<file path="src/rtl/mem_arb_pkg.sv">
// Shared types for the unified-memory arbiter: FSM states, port owner
// encoding and the width of the latency counter.
package mem_arb_pkg;

    localparam int CNT_W = 4;

    typedef enum logic [1:0] {
        IDLE = 2'd0,
        BUSY = 2'd1,
        RESP = 2'd2
    } state_t;

    typedef enum logic {
        OWN_I = 1'b0,
        OWN_D = 1'b1
    } owner_t;

endpackage

</file>
<file path="src/rtl/arb_lat_cnt.sv">
// Loadable down-counter with a zero flag. It tracks how many cycles remain
// before the memory read data becomes valid.
module arb_lat_cnt #(
    parameter int W = 4
) (
    input  logic         clk,
    input  logic         rst,
    input  logic         load,
    input  logic         dec,
    input  logic [W-1:0] load_val,
    output logic         zero
);

    logic [W-1:0] cnt;

    // Load has priority; decrement saturates at zero.
    always_ff @(posedge clk or negedge rst) begin
        if (!rst)
            cnt <= '0;
        else if (load)
            cnt <= load_val;
        else if (dec && cnt != '0)
            cnt <= cnt - 1'b1;
    end

    assign zero = (cnt == '0);

endmodule

</file>
<file path="src/rtl/mem_arbiter.sv">
// Two-port (fetch I / data D) arbiter and sequencer for one shared
// fixed-latency memory. Optional round-robin tie breaking is enabled with
// the macro MEM_ARB_ROUND_ROBIN_EN; otherwise D always wins a tie.
module mem_arbiter
    import mem_arb_pkg::*;
#(
    parameter int LAT = 4,
    parameter int AW  = 16,
    parameter int DW  = 16
) (
    input  logic          clk,
    input  logic          rst,
    input  logic          i_req,
    input  logic [AW-1:0] i_addr,
    output logic [DW-1:0] i_rdata,
    output logic          i_done,
    output logic          i_stall,
    input  logic          d_req,
    input  logic          d_wr,
    input  logic [AW-1:0] d_addr,
    input  logic [DW-1:0] d_wdata,
    output logic [DW-1:0] d_rdata,
    output logic          d_done,
    output logic          d_stall,
    output logic          mem_en,
    output logic          mem_wr,
    output logic [AW-1:0] mem_addr,
    output logic [DW-1:0] mem_wdata,
    input  logic [DW-1:0] mem_rdata,
    output logic          err
);

    state_t        state;
    owner_t        owner;
    logic          pick_d;
    logic          grant;
    logic          cnt_zero;
    logic [AW-1:0] sel_addr;

    assign grant = (state == IDLE) && (i_req || d_req);

`ifdef MEM_ARB_ROUND_ROBIN_EN
    owner_t last_owner;

    // On a tie, the port that was not served last goes first.
    assign pick_d = d_req && (!i_req || last_owner == OWN_I);

    // Remember the most recent winner to alternate on ties.
    always_ff @(posedge clk or negedge rst) begin
        if (!rst)
            last_owner <= OWN_I;
        else if (grant)
            last_owner <= pick_d ? OWN_D : OWN_I;
    end
`else
    // Fixed priority: the memory stage holds the older instruction.
    assign pick_d = d_req;
`endif

    // Address of whichever port wins this cycle.
    always_comb begin
        sel_addr = pick_d ? d_addr : i_addr;
    end

    arb_lat_cnt #(.W(CNT_W)) u_cnt (
        .clk      (clk),
        .rst      (rst),
        .load     (grant),
        .dec      (state == BUSY),
        .load_val (CNT_W'(LAT - 1)),
        .zero     (cnt_zero)
    );

    // Sequencer FSM: grant in IDLE, wait LAT cycles in BUSY, pulse done in RESP.
    always_ff @(posedge clk or negedge rst) begin
        if (!rst) begin
            state     <= IDLE;
            owner     <= OWN_I;
            mem_en    <= 1'b0;
            mem_wr    <= 1'b0;
            mem_addr  <= '0;
            mem_wdata <= '0;
            i_rdata   <= '0;
            d_rdata   <= '0;
            i_done    <= 1'b0;
            d_done    <= 1'b0;
            err       <= 1'b0;
        end else begin
            mem_en <= 1'b0;
            i_done <= 1'b0;
            d_done <= 1'b0;
            case (state)
                IDLE: begin
                    if (grant) begin
                        owner     <= pick_d ? OWN_D : OWN_I;
                        mem_en    <= 1'b1;
                        mem_wr    <= pick_d && d_wr;
                        mem_addr  <= {sel_addr[AW-1:1], 1'b0};
                        mem_wdata <= pick_d ? d_wdata : '0;
                        if (sel_addr[0])
                            err <= 1'b1;
                        state     <= BUSY;
                    end
                end
                BUSY: begin
                    if (cnt_zero) begin
                        if (owner == OWN_D) begin
                            d_done <= 1'b1;
                            if (!mem_wr)
                                d_rdata <= mem_rdata;
                        end else begin
                            i_done  <= 1'b1;
                            i_rdata <= mem_rdata;
                        end
                        state <= RESP;
                    end
                end
                // Requests are ignored here so a held req is not re-granted.
                RESP:    state <= IDLE;
                default: state <= IDLE;
            endcase
        end
    end

    assign i_stall = i_req && !i_done;
    assign d_stall = d_req && !d_done;

endmodule
</file>
<file path="config.mk">
export PLATFORM = asap7
export DESIGN_NAME = mem_arbiter
export DESIGN_NICKNAME = d
export VERILOG_FILES = /design/src/rtl/mem_arb_pkg.sv /design/src/rtl/arb_lat_cnt.sv /design/src/rtl/mem_arbiter.sv
export SDC_FILE = /design/constraint.sdc
export NUM_CORES = 1
export LEC_CHECK = 0
export BUFFER_PORTS_ARGS = -buffer_cell BUFx2_ASAP7_75t_R
export CORE_MARGIN = 1
export CORE_UTILIZATION = 50
export CORNER = TC
export CTS_CLUSTER_DIAMETER = 5
export DETAILED_ROUTE_END_ITERATION = 10
export PLACE_DENSITY = 0.81
export SETUP_SLACK_MARGIN = 5.0
export SYNTH_ARGS = -nofsm -noshare
export SYNTH_HDL_FRONTEND = slang
export SYNTH_SLANG_ARGS = --single-unit
</file>
<file path="constraint.sdc">
# times in ps, capacitances in fF
create_clock -name clk -period 320 [get_ports clk]
set_input_delay 48 -clock clk [delete_from_list [all_inputs] [get_ports clk]]
set_output_delay 48 -clock clk [all_outputs]
set_load 0.5 [all_outputs]
</file>
<file path="asap7_excerpts/config.mk">
# From asap7/config.mk (excerpt)
# A value set with ?= is a default, which the design's own settings replace.
export DONT_USE_CELLS          = *x1p*_ASAP7* *xp*_ASAP7*
export DONT_USE_CELLS          += SDF* ICG*
export PLACE_DENSITY ?= 0.60
export MIN_ROUTING_LAYER       ?= M2
export MIN_CLK_ROUTING_LAYER   ?= M4
export MAX_ROUTING_LAYER       ?= M7
</file>
<file path="asap7_excerpts/tech.lef">
# From asap7/lef/asap7_tech_1x_201209.lef (excerpt)
LAYER M2
  TYPE ROUTING ;
  DIRECTION HORIZONTAL ;
  WIDTH 0.018 ;
  PITCH 0.045 0.036 ;
END M2
LAYER M3
  TYPE ROUTING ;
  DIRECTION VERTICAL ;
  PITCH 0.036 ;
  WIDTH 0.018 ;
END M3
LAYER M4
  TYPE ROUTING ;
  DIRECTION HORIZONTAL ;
  PITCH 0.048 ;
  WIDTH 0.024 ;
END M4
LAYER M5
  TYPE ROUTING ;
  DIRECTION VERTICAL ;
  PITCH 0.048 ;
  WIDTH 0.024 ;
END M5
LAYER M6
  TYPE ROUTING ;
  DIRECTION HORIZONTAL ;
  PITCH 0.064 ;
  WIDTH 0.032 ;
END M6
LAYER M7
  TYPE ROUTING ;
  DIRECTION VERTICAL ;
  PITCH 0.064 ;
  WIDTH 0.032 ;
  TYPE ROUTING ;
  DIRECTION VERTICAL ;
END M7
# From asap7/lef/asap7sc7p5t_28_R_1x_220121a.lef (excerpt)
SITE asap7sc7p5t
  CLASS CORE ;
  SIZE 0.054 BY 0.270 ;
END asap7sc7p5t
</file>
<file path="asap7_excerpts/setRC.tcl">
# From asap7/setRC.tcl (excerpt)
# Resistance in kohm and capacitance in fF, per um of wire. Final timing uses extracted values instead.
set_layer_rc -layer M2 -resistance 4.62311E-02 -capacitance 1.84542E-01
set_layer_rc -layer M3 -resistance 3.63251E-02 -capacitance 1.53955E-01
set_layer_rc -layer M4 -resistance 2.03083E-02 -capacitance 1.89434E-01
set_layer_rc -layer M5 -resistance 1.93005E-02 -capacitance 1.71593E-01
set_layer_rc -layer M6 -resistance 1.18619E-02 -capacitance 1.76146E-01
set_layer_rc -layer M7 -resistance 1.25311E-02 -capacitance 1.47030E-01
set_wire_rc -signal -resistance 3.23151E-02 -capacitance 1.73323E-01
set_wire_rc -clock -resistance 5.13971E-02 -capacitance 1.44549E-01
</file>
<file path="asap7_excerpts/cells.lib">
/* An excerpt, not the whole library; the values are those that the flow read. It holds, for a
   selection of cell families, the type with the most instances after synthesis of the first run. It
   also covers part of the worst setup path after layout of the first run. Some of that path's arcs
   have their delay table, in full. Units and nominal conditions, the same in each file, are given
   once. Other cells, attributes and tables are omitted. */
/* asap7/lib/NLDM/asap7sc7p5t_AO_RVT_TT_nldm_211120.lib.gz */
library (asap7sc7p5t_AO_RVT_TT_nldm_211120) {
  delay_model : table_lookup;
  capacitive_load_unit (1,ff);
  leakage_power_unit : "1pW";
  time_unit : "1ps";
  voltage_unit : "1V";
  nom_temperature : 25;
  nom_voltage : 0.7;
  operating_conditions (PVT_0P7V_25C) {
    process : 1;
    temperature : 25;
    voltage : 0.7;
  }
  cell (AO32x1_ASAP7_75t_R) {
    area : 0.11664;
    leakage_power () {
      value : 118.948;
    }
    pin (Y) {
      direction : output;
      function : "(A1 * A2 * A3) + (B1 * B2)";
    }
    pin (A1) {
      direction : input;
      capacitance : 0.502399;
      rise_capacitance : 0.498511;
      fall_capacitance : 0.502399;
    }
    pin (A2) {
      direction : input;
      capacitance : 0.416872;
      rise_capacitance : 0.416872;
      fall_capacitance : 0.413182;
    }
    pin (A3) {
      direction : input;
      capacitance : 0.465327;
      rise_capacitance : 0.465327;
      fall_capacitance : 0.461051;
    }
    pin (B1) {
      direction : input;
      capacitance : 0.443051;
      rise_capacitance : 0.443051;
      fall_capacitance : 0.443037;
    }
    pin (B2) {
      direction : input;
      capacitance : 0.401133;
      rise_capacitance : 0.401133;
      fall_capacitance : 0.395474;
    }
  }
}
/* asap7/lib/NLDM/asap7sc7p5t_INVBUF_RVT_TT_nldm_220122.lib.gz */
library (asap7sc7p5t_INVBUF_RVT_TT_nldm_211120) {
  cell (INVx1_ASAP7_75t_R) {
    area : 0.04374;
    leakage_power () {
      value : 51.1588;
    }
    pin (Y) {
      direction : output;
      function : "!A";
    }
    pin (A) {
      direction : input;
      capacitance : 0.619928;
      rise_capacitance : 0.619928;
      fall_capacitance : 0.619647;
    }
  }
}
/* asap7/lib/NLDM/asap7sc7p5t_SEQ_RVT_TT_nldm_220123.lib */
library (asap7sc7p5t_SEQ_RVT_TT_nldm_220123) {
  cell (DFFASRHQNx1_ASAP7_75t_R) {
    area : 0.37908;
    leakage_power () {
      value : 288.555;
    }
    pin (QN) {
      direction : output;
      function : "IQN";
    }
    pin (CLK) {
      direction : input;
      capacitance : 0.462899;
      rise_capacitance : 0.462899;
      fall_capacitance : 0.461096;
    }
    pin (D) {
      direction : input;
      capacitance : 0.561679;
      rise_capacitance : 0.561679;
      fall_capacitance : 0.558755;
    }
    pin (RESETN) {
      direction : input;
      capacitance : 0.73979;
      rise_capacitance : 0.73979;
      fall_capacitance : 0.737324;
    }
    pin (SETN) {
      direction : input;
      capacitance : 1.07945;
      rise_capacitance : 1.07724;
      fall_capacitance : 1.07945;
    }
    ff (IQN,IQNN) {
      clear : "!SETN";
      clocked_on : "CLK";
      next_state : "!D";
      preset : "!RESETN";
    }
  }
}
/* asap7/lib/NLDM/asap7sc7p5t_SIMPLE_RVT_TT_nldm_211120.lib.gz */
library (asap7sc7p5t_SIMPLE_RVT_TT_nldm_211120) {
  lu_table_template (delay_template_7x7_x1) {
    variable_1 : input_net_transition;
    variable_2 : total_output_net_capacitance;
  }
  cell (AND2x2_ASAP7_75t_R) {
    area : 0.08748;
    leakage_power () {
      value : 149.786;
    }
    pin (Y) {
      direction : output;
      function : "(A * B)";
    }
    pin (A) {
      direction : input;
      capacitance : 0.483326;
      rise_capacitance : 0.483326;
      fall_capacitance : 0.470103;
    }
    pin (B) {
      direction : input;
      capacitance : 0.526322;
      rise_capacitance : 0.526025;
      fall_capacitance : 0.526322;
    }
  }
  cell (AND2x4_ASAP7_75t_R) {
    area : 0.1458;
    pin (Y) {
      direction : output;
      function : "(A * B)";
      timing () {
        related_pin : "B";
        timing_sense : positive_unate;
        timing_type : combinational;
        cell_fall (delay_template_7x7_x1) {
          index_1 ("5, 10, 20, 40, 80, 160, 320");
          index_2 ("2.88, 5.76, 11.52, 23.04, 46.08, 92.16, 184.32");
          values ( \
            "18.3162, 21.3482, 26.6195, 36.3017, 55.1706, 92.8013, 167.824", \
            "19.9531, 23.0185, 28.2811, 37.9827, 56.8738, 94.4759, 169.524", \
            "23.5853, 26.6441, 31.7598, 41.4438, 60.4536, 98.0235, 173.079", \
            "29.9107, 33.0329, 38.357, 48.0821, 66.9339, 104.49, 179.53", \
            "38.7101, 42.114, 47.6299, 57.5061, 76.3985, 113.999, 188.973", \
            "51.1006, 54.7865, 60.7765, 70.838, 89.8479, 127.557, 202.445", \
            "68.4431, 72.7594, 79.2852, 89.8106, 108.917, 146.392, 221.453" \
          );
        }
      }
    }
    pin (A) {
      direction : input;
      capacitance : 1.02282;
      rise_capacitance : 1.02282;
      fall_capacitance : 1.00014;
    }
    pin (B) {
      direction : input;
      capacitance : 0.986417;
      rise_capacitance : 0.98545;
      fall_capacitance : 0.986417;
    }
  }
  cell (NAND2x2_ASAP7_75t_R) {
    area : 0.1458;
    pin (Y) {
      direction : output;
      function : "(!A) + (!B)";
      timing () {
        related_pin : "B";
        timing_sense : negative_unate;
        timing_type : combinational;
        cell_rise (delay_template_7x7_x1) {
          index_1 ("5, 10, 20, 40, 80, 160, 320");
          index_2 ("1.44, 2.88, 5.76, 11.52, 23.04, 46.08, 92.16");
          values ( \
            "8.55846, 11.6375, 17.5814, 29.141, 52.0179, 97.6616, 188.907", \
            "10.295, 13.3457, 19.2224, 30.8196, 53.7091, 99.3381, 190.594", \
            "13.4508, 16.9193, 22.8014, 34.3481, 57.3793, 103.087, 194.19", \
            "17.9853, 22.6464, 30.0821, 42.0118, 64.8345, 110.384, 201.503", \
            "24.4276, 30.8978, 40.9095, 56.0028, 79.8764, 125.16, 216.191", \
            "33.6499, 42.5444, 56.2274, 77.4247, 108.551, 155.981, 247.081", \
            "47.8284, 59.1631, 78.1231, 107.036, 149.713, 212.42, 307.624" \
          );
        }
      }
    }
    pin (A) {
      direction : input;
      capacitance : 1.92205;
      rise_capacitance : 1.92205;
      fall_capacitance : 1.84754;
    }
    pin (B) {
      direction : input;
      capacitance : 2.03952;
      rise_capacitance : 2.03814;
      fall_capacitance : 2.03952;
    }
  }
}
</file>
* Use of the excerpt's cells after synthesis of the first run
** Instances and area
- INVx1 :: count 89, area 3.893 um2
- DFFASRHQNx1 :: count 75, area 28.431 um2
- AND2x2 :: count 23, area 2.012 um2
- AO32x1 :: count 18, area 2.100 um2
- AND2x4 :: count 2, area 0.292 um2
- NAND2x2 :: count 2, area 0.292 um2
- other types (22) :: count 134, area 13.443 um2
- all cells :: count 343, area 50.461 um2

* Worst setup path after layout of the first run, arc by arc
With extracted wires. A load is pins plus wire; the timer also models wire resistance, so a delay can differ from the table's value at that load.
** Launch
- Path kind :: register to register
- Launch clock arrival :: 63.0 ps
** Arcs
- DFFASRHQNx1 :: timing arc CLK -> QN, edges rise -> fall, input wire delay 0.0 ps, slew at the input 36.0 ps, fanout 5, load 5.29 fF, cell delay 87.8 ps, arrival at the output 150.8 ps
- AND2x4 :: timing arc B -> Y, edges fall -> fall, input wire delay 0.5 ps, slew at the input 55.8 ps, fanout 2, load 1.58 fF, cell delay 31.9 ps, arrival at the output 183.2 ps
- AND5x2 :: timing arc E -> Y, edges fall -> fall, input wire delay 0.1 ps, slew at the input 9.2 ps, fanout 18, load 14.28 fF, cell delay 50.8 ps, arrival at the output 234.2 ps
- NAND2x2 :: timing arc B -> Y, edges fall -> rise, input wire delay 1.1 ps, slew at the input 58.1 ps, fanout 16, load 11.89 fF, cell delay 48.0 ps, arrival at the output 283.3 ps
- AO21x2 :: timing arc A2 -> Y, edges rise -> rise, input wire delay 2.7 ps, slew at the input 66.5 ps, fanout 1, load 0.62 fF, cell delay 32.7 ps, arrival at the output 318.8 ps
** At the end point
- Arrival time :: 318.8 ps
- Required time :: 367.3 ps
- Path slack :: 48.5 ps

==> results of run 1 <==
==> what timing repair did <==
action,CTS,global route
hold buffers,23,11
endpoints found under the hold margin,23,18
setup endpoints to repair,0,0
resized for setup,0,0
==> area by class of cell <==
type | instances | area, um^2
Sequential cell | 75 | 28.4
Clock inverter | 5 | 0.437
Tap cell | 72 | 2.10
Timing Repair Buffer | 179 | 13.3
Tie cell | 76 | 3.32
Multi-Input combinational cell | 156 | 16.0
Fill cell | 469 | 28.5
Clock buffer | 11 | 0.933
Inverter | 91 | 4.02
==> per-stage QoR <==
stage	power (uW)	worst slack (ps)	instances	hold slack, ps	instance area (um^2)
2_1_floorplan	879	77.4	417	26.8	53.7
6_report	1210	48.5	665	11.0	68.6
3_3_place_gp	1050	59.2	615	58.2	64.7
3_5_place_dp	1060	57.1	615	58.3	64.7
4_1_cts	1210	49.6	654	0.659	67.8
5_1_grt	1250	40.3	665	6.33	68.6
==> power by group <==
part,internal (uW),total (uW),switching [uW]
Combinational,295,549,254
Sequential,443,504,60.4
Clock,52.0,153,101
==> flip-flops by register name, indices dropped and copies added, names as in the netlist <==
register	count
mem_en	1
d_rdata	16
mem_wr	1
err	1
mem_addr	15
mem_wdata	16
owner	1
i_done	1
i_rdata	16
state	2
d_done	1
u_cnt.cnt	4
==> kinds of logic (layout without fill, tap and decap cells) <==
| kind of cell | count (synthesis) | count (layout) | share of synthesized area |
|---|---|---|---|
| buf+inv | 110 | 286 | 0.117 |
| compound gates | 89 | 89 | 0.192 |
| other cells | 2 | 76 | 0.00173 |
| simple gates | 67 | 67 | 0.126 |
| flops | 75 | 75 | 0.563 |
==> cell usage after synthesis (all sizes together) (2+ instances only) <==
cell,n,share of area
NAND2,18,0.034
OA21,2,0.0040
AO21,34,0.064
OR5,2,0.0046
OA211,16,0.037
DFFASRHQN,75,0.56
INV,91,0.080
OR2,2,0.0035
AND2,25,0.046
AND3,16,0.028
OR3,2,0.0035
AOI21,17,0.039
AO32,18,0.042
BUF,19,0.037
==> worst max-delay path: stages (launching register included) <==
cell         delay [ps]
DFFASRHQNx1          88
AND2x4               32
AND5x2               51
NAND2x2              48
AO21x2               33
==> metal layers <==
| layer | vias up | GRT usage |
|---|---|---|
| M6 | 0 | 0 |
| M7 | - | 0 |
| M2 | 2084 | 0.202 |
| M4 | 94 | 0.0345 |
| M3 | 361 | 0.177 |
| M1 | 1503 | - |
| M5 | 0 | 0.0508 |
==> path summary, 6_finish.rpt <==
| check | start | to | slack, ps | cells after the start |
|---|---|---|---|---|
| worst max register to register | u_cnt.cnt[2]$_DFFE_PN0P_ | d_rdata[8]$_DFFE_PN0P_ | 48 | 4 |
| worst min-delay path | rst | mem_addr[7]$_DFFE_PN0P_ | 11 | 3 |
| min in group clk | d_addr[5] | mem_addr[5]$_DFFE_PN0P_ | 12 | 4 |
| worst max-delay path | u_cnt.cnt[2]$_DFFE_PN0P_ | d_rdata[8]$_DFFE_PN0P_ | 48 | 4 |
| max in group asynchronous | rst | d_rdata[1]$_DFFE_PN0P_ | 252 | 3 |
| worst min register to register | mem_addr[5]$_DFFE_PN0P_ | mem_addr[5]$_DFFE_PN0P_ | 55 | 1 |
==> summary.txt, run 1 <==
Slew Limit Headroom: 0.555
RePlAce Congestion: 0.540
CTS sink cnt: 75
WL final: 1120 um
vias post-DR: 4042
min-delay worst type: in2async
Top FF cell, synth: DFFASRHQNx1
Post-Synthesis Cell Area: 50.5 um^2
synth unique cells: 28
Max Root-Sink Buffers: 2
leakage: 0.0449 uW
worst-path fanout max: 18
most frequent cells in the layout: 182 x BUFx2, 89 x INVx1, 75 x DFFASRHQNx1, 75 x TIEHIx1, 23 x AND2x2
startpoint types: flip-flop
pin count of the biggest net entering global routing: 76
Final HPWL DP: 824 um
period utilization: 0.849
Root Buffer: BUFx2
GRT Util Overall: 0.0937
port bufs: 138
Post-Synthesis Cells: 343
Core ar.: 97.1 um^2
Top Metal Used: M5
Die H: 12.0 um
WP data required: 367 ps
CP Class: reg2reg
first-pass GRT wire length: 1790 um
row cnt: 36
arrival time worst endpoint: 319 ps
DR pass1 iterations: 4
area grow syn2layout: 35.9%
max-cap viol count: 0
Yosys Warn Count: 1
max-slew violations: 0
Fin. Hold Viols: 0
Critical Path Sink Type: flip-flop
fraction of layout cells with a size suffix above 1: 0.444
post-layout min period: 272 ps
RSZ-0062 raised after global routing: no
DIE AREA: 145 um^2
setup bufs post-CTS: 0
Finished Core Util: 0.706
routed len/inst: 1.68 um
ys async rst share: 1.00
antenna cells: 0
drt initial violations: 143
CTS tree: done
drt via density: 6.08
CTS buffer count: 9
Worst Tran Pin Value: 142 ps
power per standard cell area: 17600 nW/um^2
setup TNS: 0 ps
commonest non-fill, non-tap cell in the layout: BUFx2
worst vdd rail ir drop: 0.00718 V
WL M2: 357 um
post-route ant nets: 0
fmax: 3680 MHz
# setup viols final: 0
H-Tree Depth: 3
num ports: 140
clock-pin slew on the worst setup and hold paths: 42 ps
wire length on M4: 140 um
Setup Skew: 5.26 ps
Final #Nets: 657
# DRC: 0
status: finished, final reports clean
vias in the first global route: 3738
Yosys reg bits: 75
grt ovf: 0
Starting Density: 0.520
Die Wd: 12.0 um
wire length on M3: 530 um
sequential fraction of the synthesis area: 0.563
Worst-Skew Late Latency: 63 ps
Avg Cell Area, Syn: 0.147 um^2
No activity file was read; power rests on OpenSTA's default activity.
==> run 2: changes to the inputs <==
CORE_UTILIZATION = 46   (was 50)
PLACE_DENSITY = 0.79   (was 0.81)
clock period = 225 ps   (was 320 ps; I/O delays follow)
==> summary.txt, run 2 (same netlist as run 1, synthesis figures left out) <==
Max Root-Sink Buffers: 2 (unchanged)
period utilization: 1.07 (+0.222)
routed len/inst: 1.68 um (+0.17%)
setup slack, reg-to-reg: -16 ps (-64 ps)
power per standard cell area: 25200 nW/um^2 (+43%)
Overall Power: 1880 uW (+56%)
Slew Limit Headroom: 0.546 (-0.00867)
CP Class: reg2reg
Finished Cell Area: 74.4 um^2 (+8.5%)
Worst-Skew Late Latency: 62 ps (about the same)
Placement Setup Slack: -10.5 ps (-67.7 ps)
GRT Util Overall: 0.0934 (-0.000350)
Final #Nets: 710 (+8.1%)
port bufs: 138 (unchanged)
fraction of layout cells with a size suffix above 1: 0.490 (+0.0464)
Die Wd: 12.5 um (+3.5%)
post-route ant nets: 0 (unchanged)
# DRC: 0 (unchanged)
Core ar.: 107 um^2 (+10%)
RR Endpoint: d_rdata[1]$_DFFE_PN0P_
row cnt: 38 (+5.6%)
Fin. Hold Viols: 0 (unchanged)
commonest non-fill, non-tap cell in the layout: BUFx2
max-slew violations: 0 (unchanged)
worst-path fanout max: 15 (-3)
RSZ-0062 raised after global routing: yes
DIE AREA: 156 um^2 (+7.2%)
worst vdd rail ir drop: 0.0107 V (+50%)
drt via density: 5.84 (-3.9%)
biggest regs: d_rdata (16), i_rdata (16), mem_wdata (16)
vias post-DR: 4210 (+4.2%)
worst-path cell chain: AND2x2, AND5x2, BUFx6f, AND3x1, AO21x1
Die H: 12.5 um (+3.5%)
Area after DPL: 66.6 um^2 (+2.9%)
critical path buffer and inverter count: 1 (+1)
worst flop-to-flop path startpoint: u_cnt.cnt[1]$_DFFE_PN0P_
Fin Hold WS: 3.16 ps (-7.83 ps)
Worst Tran Pin Value: 145 ps (+2.77 ps)
Critical Path Sink Type: flip-flop
clock-pin slew on the worst setup and hold paths: 34 ps (-8 ps)
fmax: 4150 MHz (+13%)
min-delay worst type: in2async
drt initial violations: 74 (-48%)
DR pass1 iterations: 4 (unchanged)
max-cap viol count: 0 (unchanged)
most frequent cells in the layout: 214 x BUFx2, 89 x INVx1, 75 x DFFASRHQNx1, 75 x TIEHIx1
first-pass GRT wire length: 1850 um (+3.4%)
CTS sink cnt: 75 (unchanged)
vias in the first global route: 4060 (+8.6%)
startpoint types: flip-flop
area grow syn2layout: 47.4%
cell family with the largest share of critical-path delay: simple AND/OR/NAND/NOR gates
Slowest-stage cell, CP: DFFASRHQNx1
H-Tree Depth: 3 (unchanged)
grt ovf: 0 (unchanged)
Setup Skew: 5.07 ps (-0.189 ps)
RePlAce Congestion: 0.556 (+2.9%)
num ports: 140 (unchanged)
Setup WS post-layout: -15.9 ps (-64.4 ps)
CTS buffer count: 9 (unchanged)
failing checks: setup timing
Root Buffer: BUFx2
# setup viols final: 70 (+70)
max incr delay on CP: 72 ps (-16 ps)
Starting Density: 0.472 (-0.0478)
WP data required: 271 ps (-97 ps)
post-layout min period: 241 ps (-30.6 ps)
worst r2r path cells: 5 (+1)
CTS tree: done
pin count of the biggest net entering global routing: 76 (unchanged)
Final HPWL DP: 840 um (+1.9%)
WL final: 1210 um (+8.6%)
status: finished, violations left
arrival time worst endpoint: 287 ps (-32 ps)
antenna cells: 0 (unchanged)
leakage: 0.0533 uW (+19%)
==> run 2: cell types whose count changed in the layout (fill, tap and decap cells not counted), sizes merged <==
cell / previous run / this run
BUF: 190 / 244
INV: 96 / 94
==> run 2: layer usage <==
metal  part of all wire  vias up  GRT usage  wire length [um]
M6                    0        0          0                 0
M5                0.046        0     0.0330                56
M2                 0.31     2190      0.188               370
M4                 0.16       63     0.0550               195
M7                    0        -          0                 0
M3                 0.49      349      0.186               589
M1                    -     1608          -                 -
==> run 2: what timing repair did <==
action,in CTS,in global routing
pin swaps,24,5
endpoints found under the hold margin,112,20
gates cloned,2,1
setup endpoints to repair,49,69
setup buffers,4,3
hold buffers,43,23
gates resized for setup,13,2
==> run 2: how the worst max path moves through the flow <==
stage / startpoint / to / slack (ps) / cells past startpoint
floorplan: state[1]$_DFFE_PN0P_ / mem_addr[12]$_DFFE_PN0P_ / -13 / 6
global placement: state[0]$_DFFE_PN0P_ / d_rdata[1]$_DFFE_PN0P_ / -7 / 5
detailed placement: state[0]$_DFFE_PN0P_ / d_rdata[1]$_DFFE_PN0P_ / -11 / 5
CTS: state[0]$_DFFE_PN0P_ / d_rdata[5]$_DFFE_PN0P_ / -16 / 5
global route: u_cnt.cnt[1]$_DFFE_PN0P_ / d_rdata[1]$_DFFE_PN0P_ / -20 / 5
finish: u_cnt.cnt[1]$_DFFE_PN0P_ / d_rdata[1]$_DFFE_PN0P_ / -16 / 5
==> run 2: cell type report <==
class	count	area (um^2)
Tie cell	76	3.32
Timing Repair inverter	3	0.262
Tap cell	76	2.22
Clock buffer	15	1.66
Inverter	91	4.08
Sequential cell	75	28.4
Timing Repair Buffer	229	17.7
Multi-Input combinational cell	156	16.7
Fill cell	487	32.6
==> run 2: worst register-to-register path: cells and delay by family, from the launching register on <==
kind	cells	stage delay (ps)
AOI/OAI and AO/OA	1	18
buffers and inverters	1	27
DFF	1	72
and+or+nand+nor	3	108
==> run 2: stage by stage <==
stage	std cells	setup TNS (ps)	utilization
after detailed placement	630	-299	0.623
final	721	-517	0.696
after floorplan	417	-343	-
after global placement	630	-104	0.623
after global routing	721	-919	0.696
after CTS	694	-288	0.675
==> run 2: power by group <==
part | switching, uW | internal, uW
registers | 79.8 | 631
logic | 403 | 510
clock network | 125 | 126
total | 608 | 1270
==> run 3: changes to the inputs <==
GPL_TIMING_DRIVEN = 0   (was default)
clock period = 190 ps   (was 225 ps; I/O delays follow)
==> summary.txt, run 3 (same netlist as run 1, synthesis figures left out) <==
# fillers: 390 (-20%)
min-delay worst type: in2reg
area grow syn2layout: 71.5%
Core ar.: 107 um^2 (unchanged)
post-route ant nets: 0 (unchanged)
status: finished, violations left
fmax: 4030 MHz (-2.8%)
period utilization: 1.30 (+0.234)
M4 Use GR: 0.0440 (-0.0110)
Die Wd: 12.5 um (unchanged)
grt ovf: 0 (unchanged)
Top Usage Layer GRT: M3
# setup viols final: 122 (+74%)
Fin Hold WS: 8.08 ps (+4.92 ps)
drt via density: 6.06 (+3.9%)
drt initial violations: 134 (+81%)
Placement Setup Slack: -70.1 ps (-59.6 ps)
M2 Resource Use GR: 0.231 (+0.0423)
GRT Util Overall: 0.120 (+0.0267)
worst vdd rail ir drop: 0.0141 V (+31%)
multi-input logic area: 17.0 um^2 (+1.7%)
commonest non-fill, non-tap cell in the layout: BUFx2
setup TNS: -3364 ps (-2847 ps)
num ports: 140 (unchanged)
Starting Density: 0.472 (unchanged)
CTS buffer count: 9 (unchanged)
post-layout min period: 248 ps (+6.98 ps)
DR pass1 iterations: 4 (unchanged)
power per standard cell area: 31000 nW/um^2 (+23%)
# DRC: 0 (unchanged)
max-slew violations: 0 (unchanged)
Reg area: 28.4 um^2 (unchanged)
M3 Usage GRT: 0.262 (+0.0766)
RSZ-0062 raised after global routing: yes
startpoint types: flip-flop
biggest regs: d_rdata (16), i_rdata (16), mem_wdata (16)
clock-pin slew on the worst setup and hold paths: 43 ps (+10 ps)
Max Root-Sink Buffers: 2 (unchanged)
max-cap viol count: 0 (unchanged)
Final HPWL DP: 901 um (+7.2%)
pin count of the biggest net entering global routing: 28 (-63%)
Critical Path Sink Type: flip-flop
Slew Limit Headroom: 0.662 (+0.116)
fraction of layout cells with a size suffix above 1: 0.577 (+0.0871)
routed len/inst: 1.88 um (+12%)
first-pass GRT wire length: 2350 um (+27%)
Worst Tran Pin Value: 108 ps (-37.1 ps)
CTS tree: done
RePlAce Congestion: 0.566 (+1.8%)
most frequent cells in the layout: 189 x BUFx2, 153 x BUFx3, 84 x INVx1
Worst-Skew Late Latency: 65 ps (+2 ps)
row cnt: 38 (unchanged)
vias in the first global route: 4928 (+21%)
CP Class: reg2reg
DIE AREA: 156 um^2 (unchanged)
antenna cells: 0 (unchanged)
Final #Nets: 830 (+17%)
leakage: 0.0719 uW (+35%)
Fin. Hold Viols: 0 (unchanged)
port bufs: 138 (unchanged)
vias post-DR: 5106 (+21%)
WP data required: 240 ps (-30 ps)
arrival time worst endpoint: 298 ps (+11 ps)
Setup WS post-layout: -57.9 ps (-42.0 ps)
Root Buffer: BUFx2
worst-path fanout max: 10 (-5)
Die H: 12.5 um (unchanged)
failing checks: setup timing
H-Tree Depth: 3 (unchanged)
Setup Skew: 7.79 ps (+2.72 ps)
WL final: 1580 um (+31%)
CTS sink cnt: 75 (unchanged)
## run 3: repair_timing
action	in CTS	in global routing
gates resized for setup	97	5
hold buffers	99	2
pin swaps	27	9
endpoints found under the hold margin	89	7
setup endpoints to repair	144	145
setup buffers	60	30
cloned	3	0
## run 3: final cells by class
cell class | count | area share
well taps | 76 | 0.0256
inverters | 91 | 0.0480
clock inverters | 4 | 0.00337
flip-flops and latches | 75 | 0.329
tie cells | 76 | 0.0384
plain buffers | 19 | 0.0273
repair buffers | 333 | 0.321
multi-input cells | 156 | 0.196
clock buffers | 12 | 0.0116
## run 3: critical path: stages (launching register included)
cell	delay, ps
DFFASRHQNx1	84
AND2x4	27
AND5x2	49
BUFx6f	27
AND3x1	27
AO21x2	19
## run 3: final timing paths
| check | start | endpoint | slack, ps | cells past startpoint |
|---|---|---|---|---|
| worst min register to register | mem_addr[14]$_DFFE_PN0P_ | mem_addr[14]$_DFFE_PN0P_ | 59 | 1 |
| min in group asynchronous | rst | mem_wdata[10]$_DFFE_PN0P_ | 18 | 5 |
| max in group asynchronous | rst | mem_addr[12]$_DFFE_PN0P_ | 111 | 5 |
| worst max register to register | u_cnt.cnt[2]$_DFFE_PN0P_ | d_rdata[13]$_DFFE_PN0P_ | -58 | 5 |
| worst min-delay path | mem_rdata[12] | d_rdata[12]$_DFFE_PN0P_ | 8 | 4 |
| worst max-delay path | u_cnt.cnt[2]$_DFFE_PN0P_ | d_rdata[13]$_DFFE_PN0P_ | -58 | 5 |
## run 3: per-stage QoR
step	util	total power [uW]	std cells	instance area (um^2)
after floorplan	-	1540	417	54.8
after global placement	0.627	1860	631	67.1
after detailed placement	0.633	1890	633	67.7
after CTS	0.784	2520	811	83.8
after global routing	0.809	2770	842	86.5
final	0.809	2690	842	86.5
## run 3: power breakdown
group | internal, uW | switching, uW
logic | 984 | 604
registers | 747 | 98.1
clock network | 88.2 | 166
total | 1820 | 868
## run 3: metal layers
metal  wire [um]  vias to the layer above
M3           829                      505
M5            90                        0
M1             -                     1849
M7             0                        -
M4           212                      101
M2           450                     2651
M6             0                        0
